### config.mk
export PLATFORM = ihp-sg13g2
export DESIGN_NAME = video_timing_gen_flat
export DESIGN_NICKNAME = d
export VERILOG_FILES = /design/src/rtl/video_pkg.sv /design/src/rtl/video_timing_gen_if.sv /design/src/rtl/video_pattern_gen.sv /design/src/rtl/video_timing_gen.sv /design/src/flat_wrapper.sv
export SDC_FILE = /design/constraint.sdc
export NUM_CORES = 1
export LEC_CHECK = 0
export ABC_AREA = 0
export BUFFER_PORTS_ARGS = -buffer_cell sg13g2_buf_2
export CAP_MARGIN = 15
export CORE_ASPECT_RATIO = 1.4
export CORE_UTILIZATION = 60
export CTS_CLUSTER_SIZE = 6
export DETAILED_ROUTE_END_ITERATION = 10
export PLACE_DENSITY = 0.84
export SLEW_MARGIN = 20
export SYNTH_ARGS = -nofsm -noshare
export SYNTH_HDL_FRONTEND = slang
export SYNTH_HIERARCHICAL = 1
export SYNTH_SLANG_ARGS = --single-unit
### constraint.sdc
create_clock -name clk_i -period 5.1 [get_ports clk_i]
set_clock_uncertainty 0.15 [all_clocks]
set_input_delay 1.02 -clock clk_i [delete_from_list [all_inputs] [get_ports clk_i]]
set_output_delay 1.02 -clock clk_i [all_outputs]
set_load 0.02 [all_outputs]
### src/rtl/video_pkg.sv
// video_pkg: shared 1080p60 timing constants, pattern encoding and colour tables
// for the video test-pattern source.
package video_pkg;

    localparam int H_ACTIVE_1080P = 1920;
    localparam int H_FP_1080P     = 88;
    localparam int H_SYNC_1080P   = 44;
    localparam int H_BP_1080P     = 148;
    localparam int V_ACTIVE_1080P = 1080;
    localparam int V_FP_1080P     = 4;
    localparam int V_SYNC_1080P   = 5;
    localparam int V_BP_1080P     = 36;
    localparam int CELL_PITCH     = 24;

    // Counter widths cover the 1080p totals; the ramp pattern needs h bits [10:3].
    localparam int HW = 12;
    localparam int VW = 11;
    localparam int CW = 8;

    localparam int BAR_W    = 32;
    localparam int BAR_STEP = 8;

    typedef enum logic [1:0] {PAT_BARS, PAT_GRID, PAT_RAMP, PAT_SOLID} pattern_t;
    typedef enum logic {ST_IDLE, ST_RUN} state_t;

    localparam logic [23:0] WHITE        = 24'hFFFFFF;
    localparam logic [23:0] BG_DARK_BLUE = 24'h001020;

    // Index 0 is the leftmost bar.
    localparam logic [7:0][23:0] BAR_RGB = {
        24'h000000, 24'h0000FF, 24'hFF0000, 24'hFF00FF,
        24'h00FF00, 24'h00FFFF, 24'hFFFF00, 24'hFFFFFF
    };

    function automatic logic in_span(input int x, input int lo, input int len);
        return x >= lo && x < lo + len;
    endfunction

endpackage

### src/rtl/video_timing_gen_if.sv
// video_timing_gen_if: raster video stream from the timing generator to a video sink.
interface video_timing_gen_if;
    logic [23:0] vid_rgb;
    logic [1:0]  vh_blank;
    logic [2:0]  dvh_sync;
    logic        sof;
    logic [15:0] frame_cnt;

    modport master (output vid_rgb, vh_blank, dvh_sync, sof, frame_cnt);
    modport slave  (input  vid_rgb, vh_blank, dvh_sync, sof, frame_cnt);
endinterface

### src/rtl/video_pattern_gen.sv
// video_pattern_gen: combinational test-pattern colour for the current raster position.
// VIDEO_TPG_MOVING_BAR_EN adds a white moving vertical bar over patterns 0-2.
module video_pattern_gen
    import video_pkg::*;
#(
    parameter int H_ACTIVE = H_ACTIVE_1080P
) (
    input  logic [HW-1:0] h,
    input  logic [CW-1:0] cell_x,
    input  logic [CW-1:0] cell_y,
    input  pattern_t      pat,
    input  logic [23:0]   solid,
`ifdef VIDEO_TPG_MOVING_BAR_EN
    input  logic [HW-1:0] bar_x,
`endif
    output logic [23:0]   rgb
);

    logic [2:0]  bar_idx;
    logic [23:0] base;

    // Threshold compare chain instead of a divider for the bar index.
    always_comb begin
        bar_idx = '0;
        for (int i = 1; i < 8; i++)
            if (int'(h) >= i * (H_ACTIVE / 8)) bar_idx = 3'(i);
        base = pat == PAT_BARS ? BAR_RGB[bar_idx] :
               pat == PAT_GRID ? ((cell_x == '0 || cell_y == '0) ? WHITE : BG_DARK_BLUE) :
               pat == PAT_RAMP ? {3{h[10:3]}} : solid;
`ifdef VIDEO_TPG_MOVING_BAR_EN
        rgb = (pat != PAT_SOLID && in_span(int'(h), int'(bar_x), BAR_W)) ? WHITE : base;
`else
        rgb = base;
`endif
    end

endmodule

### src/rtl/video_timing_gen.sv
// video_timing_gen: 1080p60 raster timing and test-pattern source with frame-aligned start/stop.
// Define VIDEO_TPG_MOVING_BAR_EN to enable the moving white bar overlay.
module video_timing_gen
    import video_pkg::*;
#(
    parameter int   H_ACTIVE = H_ACTIVE_1080P,
    parameter int   H_FP     = H_FP_1080P,
    parameter int   H_SYNC   = H_SYNC_1080P,
    parameter int   H_BP     = H_BP_1080P,
    parameter int   V_ACTIVE = V_ACTIVE_1080P,
    parameter int   V_FP     = V_FP_1080P,
    parameter int   V_SYNC   = V_SYNC_1080P,
    parameter int   V_BP     = V_BP_1080P,
    parameter logic HS_POL   = 1'b1,
    parameter logic VS_POL   = 1'b1,
    parameter int   CELL     = CELL_PITCH
) (
    input  logic               clk_i,
    input  logic               rst_i,
    input  logic               cen_i,
    input  logic               en_i,
    input  logic [1:0]         pat_sel_i,
    input  logic [23:0]        solid_rgb_i,
    video_timing_gen_if.master vid
);

    localparam int H_TOTAL = H_ACTIVE + H_FP + H_SYNC + H_BP;
    localparam int V_TOTAL = V_ACTIVE + V_FP + V_SYNC + V_BP;

    state_t        state, nxt;
    logic [HW-1:0] h_cnt;
    logic [VW-1:0] v_cnt;
    logic [CW-1:0] cell_x, cell_y;
    pattern_t      pat_q, pat_cur;
    logic [23:0]   solid_q, solid_cur, pix;
    logic          run, adv, first, last_h, last_v, frame_end;
    logic          hb, vb, de, hs, vs;

    always_ff @(posedge clk_i or posedge rst_i)
        if (rst_i) state <= ST_IDLE;
        else if (cen_i) state <= nxt;

    // A stop request is only honoured on the last pixel, so frames always complete.
    always_comb
        nxt = state == ST_IDLE ? (en_i ? ST_RUN : ST_IDLE) :
              (last_h && last_v && !en_i) ? ST_IDLE : ST_RUN;

    always_comb begin
        run       = state == ST_RUN;
        adv       = cen_i && run;
        frame_end = adv && last_h && last_v;
    end

    always_comb begin
        last_h    = int'(h_cnt) == H_TOTAL - 1;
        last_v    = int'(v_cnt) == V_TOTAL - 1;
        first     = h_cnt == '0 && v_cnt == '0;
        hb        = int'(h_cnt) >= H_ACTIVE;
        vb        = int'(v_cnt) >= V_ACTIVE;
        de        = !hb && !vb;
        hs        = in_span(int'(h_cnt), H_ACTIVE + H_FP, H_SYNC);
        vs        = in_span(int'(v_cnt), V_ACTIVE + V_FP, V_SYNC);
        pat_cur   = first ? pattern_t'(pat_sel_i) : pat_q;
        solid_cur = first ? solid_rgb_i : solid_q;
    end

    // Cell counters run alongside h/v so the grid needs no modulo hardware.
    always_ff @(posedge clk_i or posedge rst_i)
        if (rst_i) begin
            h_cnt   <= '0;
            v_cnt   <= '0;
            cell_x  <= '0;
            cell_y  <= '0;
            pat_q   <= PAT_BARS;
            solid_q <= '0;
        end else if (adv) begin
            h_cnt  <= last_h ? '0 : h_cnt + HW'(1);
            cell_x <= (last_h || int'(cell_x) == CELL - 1) ? '0 : cell_x + CW'(1);
            if (last_h) begin
                v_cnt  <= last_v ? '0 : v_cnt + VW'(1);
                cell_y <= (last_v || int'(cell_y) == CELL - 1) ? '0 : cell_y + CW'(1);
            end
            if (first) begin
                pat_q   <= pat_cur;
                solid_q <= solid_cur;
            end
        end

`ifdef VIDEO_TPG_MOVING_BAR_EN
    logic [HW-1:0] bar_x;

    always_ff @(posedge clk_i or posedge rst_i)
        if (rst_i) bar_x <= '0;
        else if (frame_end) bar_x <= int'(bar_x) + BAR_STEP >= H_ACTIVE ? '0 : bar_x + HW'(BAR_STEP);
`endif

    video_pattern_gen #(.H_ACTIVE(H_ACTIVE)) u_pat (
        .h      (h_cnt),
        .cell_x (cell_x),
        .cell_y (cell_y),
        .pat    (pat_cur),
        .solid  (solid_cur),
`ifdef VIDEO_TPG_MOVING_BAR_EN
        .bar_x  (bar_x),
`endif
        .rgb    (pix)
    );

    // In IDLE the registers are reloaded with their reset values; frame_cnt is kept.
    always_ff @(posedge clk_i or posedge rst_i)
        if (rst_i) begin
            vid.vid_rgb   <= '0;
            vid.vh_blank  <= 2'b11;
            vid.dvh_sync  <= {1'b0, ~VS_POL, ~HS_POL};
            vid.sof       <= 1'b0;
            vid.frame_cnt <= '0;
        end else if (cen_i) begin
            vid.vid_rgb  <= (run && de) ? pix : '0;
            vid.vh_blank <= run ? {vb, hb} : 2'b11;
            vid.dvh_sync <= {run && de, (run && vs) ? VS_POL : ~VS_POL, (run && hs) ? HS_POL : ~HS_POL};
            vid.sof      <= run && first;
            if (frame_end) vid.frame_cnt <= vid.frame_cnt + 16'd1;
        end

endmodule

### src/flat_wrapper.sv
// flat-port wrapper written by rule: the top's interface ports become plain ports
module video_timing_gen_flat import video_pkg::*;
#(
    parameter int   H_ACTIVE = H_ACTIVE_1080P,
    parameter int   H_FP     = H_FP_1080P,
    parameter int   H_SYNC   = H_SYNC_1080P,
    parameter int   H_BP     = H_BP_1080P,
    parameter int   V_ACTIVE = V_ACTIVE_1080P,
    parameter int   V_FP     = V_FP_1080P,
    parameter int   V_SYNC   = V_SYNC_1080P,
    parameter int   V_BP     = V_BP_1080P,
    parameter logic HS_POL   = 1'b1,
    parameter logic VS_POL   = 1'b1,
    parameter int   CELL     = CELL_PITCH
)
  (clk_i, rst_i, cen_i, en_i, pat_sel_i, solid_rgb_i, vid_vid_rgb, vid_vh_blank, vid_dvh_sync, vid_sof, vid_frame_cnt);
  video_timing_gen_if vid_i ();
  input  logic clk_i;
  input  logic rst_i;
  input  logic cen_i;
  input  logic en_i;
  input  logic [1:0] pat_sel_i;
  input  logic [23:0] solid_rgb_i;
  output wire logic [$bits(vid_i.vid_rgb)-1:0] vid_vid_rgb;
  output wire logic [$bits(vid_i.vh_blank)-1:0] vid_vh_blank;
  output wire logic [$bits(vid_i.dvh_sync)-1:0] vid_dvh_sync;
  output wire logic [$bits(vid_i.sof)-1:0] vid_sof;
  output wire logic [$bits(vid_i.frame_cnt)-1:0] vid_frame_cnt;
  assign vid_vid_rgb = vid_i.vid_rgb;
  assign vid_vh_blank = vid_i.vh_blank;
  assign vid_dvh_sync = vid_i.dvh_sync;
  assign vid_sof = vid_i.sof;
  assign vid_frame_cnt = vid_i.frame_cnt;
  video_timing_gen #(.H_ACTIVE(H_ACTIVE), .H_FP(H_FP), .H_SYNC(H_SYNC), .H_BP(H_BP), .V_ACTIVE(V_ACTIVE), .V_FP(V_FP), .V_SYNC(V_SYNC), .V_BP(V_BP), .HS_POL(HS_POL), .VS_POL(VS_POL), .CELL(CELL)) u_core (.clk_i(clk_i), .rst_i(rst_i), .cen_i(cen_i), .en_i(en_i), .pat_sel_i(pat_sel_i), .solid_rgb_i(solid_rgb_i), .vid(vid_i));
endmodule
==> impl_metrics.csv, run 1 <==
group,metric,value,unit
yosys,synthTopCellsByCount,"112 x dfrbpq_1, 61 x mux2_1, 48 x nand2_1",
yosys,synth_comb_area_leader,"simple AND/OR/NAND/NOR gates",
sta,drv_fanout,1,
power_and_ir_drop,power.density,175,nW/um^2
cells_and_area,synthToLayoutAreaGrowth,10.7,%
placement,placed_area,11700,um^2
power_and_ir_drop,ir_worst_vdd,0.00341,V
cells_and_area,nets,754,
cells_and_area,antenna_cells,0,
detailed_routing,vias_per_cell,6.86,
critical_path,path_max_fanout,8,
yosys,synthDistinctLibCells,35,
sta,finalSetupTns,0,ns
critical_path,required,5.13,ns
critical_path,crit_path_end_kind,"register",
yosys,synth_compound_area_share,11.1,%
clock_network,clockBufferDepth,2,
yosys,syn_avg_cell_area,18.0,um^2
yosys,synth_top_area_share,48.6,%
yosys,synth.most_common_cell,"dfrbpq_1",
floorplan,die_w,151,um
floorplan,start_util,61.7,%
outcome,violations,"max-fanout violations",
yosys,syn_inst,626,
clock_network,cts_tree,"done",
yosys,postSynthNetCount,656,
floorplan,pin_count,76,
sta,max_freq,357,MHz
floorplan,num_tap_cells,0,
sta,finalCritPeriodShare,55.0,%
power_and_ir_drop,power.leakage,0.441,uW
clock_network,cts_setup_buffers,0,
clock_network,htreeDepth,4,
critical_path,cp-start-kind,"register",
detailed_routing,totalWireLength,20300,um
detailed_routing,dr.pass1.iters,5,
yosys,yosys.area_share.simple,19.4,%
detailed_routing,wire_per_inst,28.2,um
global_route,antenna_found_initial,0,
global_route,grtUsageTotal,9.31,%
global_route,grt_start_max_net_pins,17,
cells_and_area,final_cell_area,12500,um^2
detailed_routing,drt-initial-drc-count,429,
min_path,worstHoldPathType,"register to register",
cells_and_area,drive_above_1_share,14.8,%
global_route,grt_overflow,0,
clock_network,clk_pin_slew_worst_paths,0.03,ns
yosys,synth_seq_cells,112,
floorplan,std_cell_rows,42,
sta,slew_violations,0,
detailed_routing,vias,4956,
yosys,ys_seq_area_share,48.6,%
placement,gp_congestion,0.504,
floorplan,coreArea,18300,um^2
critical_path,critPathMaxStageDelay,0.32,ns
clock_network,numClockSinks,112,
sta,hold_viol_final,0,
global_route,grt_pass1_wl,31800,um
sta,rsz0062_at_grt,"false",
cells_and_area,final_core_util,68.3,%
floorplan,die_h,197,um
critical_path,crit_type,"register to register",
yosys,syn_area,11300,um^2
critical_path,crit_arrival,2.83,ns
placement,portBuffers,75,
placement,hpwl,15900,um
clock_network,cts_resized,0,
global_route,first_global_vias,4784,
sta,fin_crit,2.80,ns
sta,setup_violations,0,
clock_network,root_buffer,"buf_8",
yosys,synth_mux_area_share,9.81,%
yosys,yosysTopAreaCell,"dfrbpq_1",
flow_run,maxCapViolCount,0,
floorplan,die-area,29800,um^2
yosys,synth_ff_type,"dfrbpq_1",
critical_path,path_cells,"nor4_2 -> nand3_1 -> nor2_1 -> buf_1 -> mux2_1 -> buf_1 -> or3_1 -> a221oi_1 -> a21o_1 -> a21o_1",
outcome,status,"finished, violations left",
sta,relSlewSlack,76.2,%
detailed_routing,remaining_drc_errors,0,
yosys,synth-xor-area-share,4.63,%
clock_network,ctsHoldBuffers,0,
sta,worst_slew_pin_slew,0.597,ns
clock_network,numCtsBuffers,17,
clock_network,clkLatencyLatePin,0.30,ns
critical_path,slowest_stage,"a221oi_1",
detailed_routing,postRouteAntennaNets,0,
yosys,yosys_warnings,5,
yosys,synth.area.top_cells,"dfrbpq_1 49%, mux2_1 9.8%, a21o_1 4.6%, xnor2_1 3.5%, o21ai_1 3.5%",
sta,holdWs,0.132,ns
cell usage in the layout, fill, tap and decap left out, types with 14 or more instances in the layout:
cell,Yosys,layout
nor2b_1,27,27
a21oi_1,16,16
o21ai_1,43,43
nand3_1,32,32
inv_1,17,17
buf_16,0,16
nor2_1,25,25
a21o_1,41,41
buf_1,18,57
nand4_1,20,20
buf_2,17,75
xnor2_1,27,27
a22oi_1,14,14
nand2_1,48,48
dfrbpq_1,112,112
mux2_1,61,61
nand2b_1,17,17
registers in the layout (all words and copies together), names as in the netlist:
signal,flops
u_core/vid.vid_rgb,24
u_core/pat_q,2
u_core/vid.dvh_sync,3
u_core/vid.frame_cnt,16
u_core/solid_q,24
u_core/cell_y,8
u_core/h_cnt,12
u_core/vid.sof,1
u_core/vid.vh_blank,2
u_core/cell_x,8
u_core/run,1
u_core/v_cnt,11
power by group:
group / switching (uW) / total, uW / internal [uW]
combinational: 95.1 / 177 / 82.1
sequential: 48.4 / 1300 / 1250
clock: 237 / 707 / 469
total: 380 / 2190 / 1810
area by class of cell:
class / instances / area (um^2)
Timing Repair Buffer: 132 / 1090
Inverter: 17 / 92.5
Fill cell: 863 / 5800
Clock buffer: 17 / 749
Sequential cell: 112 / 5490
Multi-Input combinational cell: 444 / 5070
through the flow:
step	worst slack, ns	total power, uW	instances
floorplan	1.80	1450	626
global placement	2.34	1480	705
detailed placement	2.23	1490	705
CTS	2.32	2190	722
global route	2.09	2250	722
finish	2.30	2190	722
cells by family after synthesis:
group                     Yosys count
DFF                               112
buffers and inverters              70
and+or+nand+nor                   230
xor gates and xnor gates           36
AOI/OAI and AO/OA                 117
muxes                              61
worst max-delay path: cells and delay by family, from the launching register on:
family	cells	cell delay, ns
AND/OR/NAND/NOR	4	0.93
flip-flops	1	0.24
multiplexers	1	0.29
buffers and inverters	2	0.44
AO/OA/AOI/OAI	3	0.64
per-layer routing:
metal | vias to the layer above | track usage, % | routed length [um]
Metal5 | - | 0 | 16
Metal4 | 2 | 0.565 | 1470
Metal3 | 210 | 10.9 | 6840
Metal2 | 2274 | 27.4 | 12000
Metal1 | 2470 | - | -
worst paths after layout:
path,start,endpoint,slack [ns],cells past startpoint
worst max register to register,u_core/h_cnt[5],u_core/vid.vid_rgb[5],2.30,10
worst max-delay path,u_core/h_cnt[5],u_core/vid.vid_rgb[5],2.30,10
max in group asynchronous,rst_i,u_core/vid.frame_cnt[4],2.78,7
worst min register to register,u_core/vid.frame_cnt[15],u_core/vid.frame_cnt[15],0.13,1
min in group asynchronous,rst_i,u_core/h_cnt[4],0.90,2
worst min-delay path,u_core/vid.frame_cnt[15],u_core/vid.frame_cnt[15],0.13,1
Note: power is estimated with default switching activity, not from simulation.
==> run 2, diff against run 1 <==
ABC_AREA = 1   (was 0)
CORE_UTILIZATION = 53   (was 60)
PLACE_DENSITY = 0.78   (was 0.84)
clock period = 2.3 ns   (was 5.1 ns; I/O delays follow)
==> run 2 against run 1 <==
  * The run still ends with max-fanout violations unresolved
  * Maximum frequency rose by 33%
  * Synthesized cell count rose by 26%
  * Highest routed layer is now Metal4
  * Routed wire length rose by 1.5%
  * Core utilization fell by 6.7 points
  * Combinational power rose by 79%
  * Sequential share of layout area fell by 0.99 points
  * Via count rose by 11%
  * Largest cell class unchanged
  * Critical path depth rose by 5
  * Die area rose by 9.3%
  * Non-clock buffer count rose by 12
  * Critical endpoint is now u_core/vid.vid_rgb[3]
  * Clock power rose by 120%
  * Largest power group unchanged
==> impl_metrics.csv, run 2 <==
group,metric,value,unit
detailed_routing,wire_per_inst,22.4,um
global_route,grt_overflow,0,
cells_and_area,final_common_cell,"nand2_1",
placement,portBuffers,75,
global_route,grt_pass1_wl,32300,um
detailed_routing,routed.top_layer,"Metal4",
clock_network,clkLatencyLatePin,0.30,ns
yosys,synth.area.top_cells,"dfrbpq_1 49%, nand2_1 12%, o21ai_1 5.9%, inv_1 5.4%, nor2_1 4.2%",
clock_network,ctsHoldBuffers,0,
detailed_routing,vias,5483,
sta,rsz0062_at_grt,"false",
critical_path,path_cells,"nor3_2 -> inv_1 -> nor4_2 -> nand2_2 -> buf_1 -> a21oi_2 -> inv_2 -> nor2_2 -> buf_1 -> nand2_1 -> nand3_1 -> nand2_1 -> nand2_1 -> inv_1 -> o21ai_1",
placement,gp_congestion,0.482,
floorplan,coreArea,20700,um^2
outcome,status,"finished, violations left",
detailed_routing,route.metal4.wl,1450,um
min_path,worstHoldPathType,"register to register",
clock_network,cts_setup_buffers,0,
yosys,syn_area,11100,um^2
critical_path,cp_common_cell,"nand2_1",
detailed_routing,postRouteAntennaNets,0,
yosys,postSynthNetCount,820,
power_and_ir_drop,power.density,364,nW/um^2
power_and_ir_drop,ir_worst_vdd,0.00825,V
floorplan,std_cell_rows,45,
placement,hpwl,16100,um
clock_network,clockBufferDepth,2,
detailed_routing,remaining_drc_errors,0,
cells_and_area,drive_above_1_share,14.5,%
outcome,violations,"max-fanout violations",
clock_network,clk_pin_slew_worst_paths,0.03,ns
floorplan,start_util,53.7,%
floorplan,die_w,158,um
yosys,syn_avg_cell_area,14.1,um^2
sta,hold_viol_final,0,
global_route,first_global_vias,5161,
critical_path,crit_arrival,2.12,ns
sta,finalSetupTns,0,ns
clock_network,htreeDepth,4,
clock_network,numCtsBuffers,17,
cells_and_area,synthToLayoutAreaGrowth,14.7,%
placement,placed_area,12000,um^2
yosys,synthTopCellsByCount,"187 x nand2_1, 112 x dfrbpq_1, 110 x inv_1",
detailed_routing,totalWireLength,20600,um
critical_path,crit_path_end_kind,"register",
sta,finalCritPeriodShare,91.7,%
cells_and_area,final_cell_area,12800,um^2
critical_path,required,2.31,ns
global_route,grtUsageTotal,8.59,%
yosys,syn_inst,790,
cells_and_area,final_cell_mix,"186 x nand2_1, 112 x dfrbpq_1, 109 x inv_1, 78 x buf_2, 73 x o21ai_1",
yosys,synth_top_area_share,49.3,%
floorplan,die-area,32500,um^2
cells_and_area,antenna_cells,0,
yosys,yosysTopAreaCell,"dfrbpq_1",
yosys,synthDistinctLibCells,31,
power_and_ir_drop,power.leakage,0.564,uW
flow_run,maxCapViolCount,0,
cells_and_area,stdcell_count,921,
global_route,grt_start_max_net_pins,17,
detailed_routing,wl_metal2,11700,um
sta,drv_fanout,1,
yosys,yosys_warnings,5,
sta,setup_violations,0,
clock_network,root_buffer,"buf_8",
clock_network,cts_tree,"done",
cells_and_area,nets,953,
critical_path,slowest_stage,"dfrbpq_1",
sta,slew_violations,0,
cells_and_area,top_regs,"u_core/solid_q x24, u_core/vid.vid_rgb x24, u_core/vid.frame_cnt x16",
detailed_routing,drt-initial-drc-count,327,
sta,worst_slew_pin_slew,0.366,ns
yosys,synth_ff_type,"dfrbpq_1",
detailed_routing,dr.pass1.iters,4,
critical_path,crit_type,"register to register",
global_route,antenna_found_initial,0,
detailed_routing,vias_per_cell,5.95,
critical_path,critPathMaxStageDelay,0.24,ns
clock_network,numClockSinks,112,
floorplan,pin_count,76,
detailed_routing,dr_wl_metal3,7490,um
sta,relSlewSlack,85.4,%
yosys,ys_seq_area_share,49.3,%
yosys,synth_seq_cells,112,
yosys,synth.most_common_cell,"nand2_1",
placement,place_inst,904,
critical_path,cp-start-kind,"register",
floorplan,die_h,207,um
sta,max_freq,474,MHz
floorplan,num_tap_cells,0,
critical_path,path_max_fanout,8,
sta,fin_crit,2.11,ns
-- run 2: power breakdown --
part / switching, uW / total, uW / internal (uW)
sequential: 69.3 / 2770 / 2700
combinational: 190 / 317 / 127
clock: 521 / 1560 / 1040
total: 780 / 4650 / 3870
-- run 2: final timing paths --
check	slack, ns	cells past startpoint	endpoint	from
hold reg to reg	0.14	2	u_core/vid.vid_rgb[11]	u_core/vid.vid_rgb[11]
setup reg to reg	0.19	15	u_core/vid.vid_rgb[3]	u_core/h_cnt[10]
hold / removal	0.14	2	u_core/vid.vid_rgb[11]	u_core/vid.vid_rgb[11]
setup / recovery	0.19	15	u_core/vid.vid_rgb[3]	u_core/h_cnt[10]
max in group asynchronous	1.18	4	u_core/solid_q[3]	rst_i
min in group asynchronous	0.26	2	u_core/vid.frame_cnt[14]	rst_i
-- run 2: layout make-up --
class | instances | area [um^2]
clock buffers | 17 | 749
multi-input cells | 532 | 4710
repair buffers | 144 | 1190
inverters | 116 | 644
fillers | 1109 | 7960
flip-flops and latches | 112 | 5490
-- run 2: timing repair --
action | in CTS | in global routing
hold endpoints to repair | 0 | 0
gates resized for setup | 0 | 9
setup endpoints to repair | 0 | 24
-- run 2: critical path: cells and delay by family (launching register included) --
kind                   cells  cell delay, ns
buffers and inverters      5            0.49
DFF                        1            0.24
and+or+nand+nor            8            0.87
AOI/OAI and AO/OA          2            0.22
-- run 2: metrics by stage --
step	setup WS, ns	hold slack (ns)	utilization (%)	total power, uW
after global placement	0.0347	0.128	57.7	3090
after global routing	0.0128	0.157	61.6	4790
after CTS	0.0294	0.140	61.4	4670
final	0.190	0.136	61.6	4650
after floorplan	0.320	0.118	-	3000
after detailed placement	0.0255	0.130	57.7	3100
-- run 2: cell families (layout without fill, tap and decap cells) --
logic type | count (synthesis) | after routing | synth area share [%]
DFF | 112 | 112 | 49.3
xor gates and xnor gates | 25 | 25 | 3.26
AOI/OAI and AO/OA | 132 | 132 | 11.0
and+or+nand+nor | 375 | 375 | 27.5
buffers and inverters | 146 | 277 | 8.94
-- run 2: metal layers --
layer   vias to the layer above  track usage [%]
Metal1                     2879                -
Metal2                     2417             24.7
Metal3                      187             10.8
Metal4                        0            0.357
Metal5                        -                0
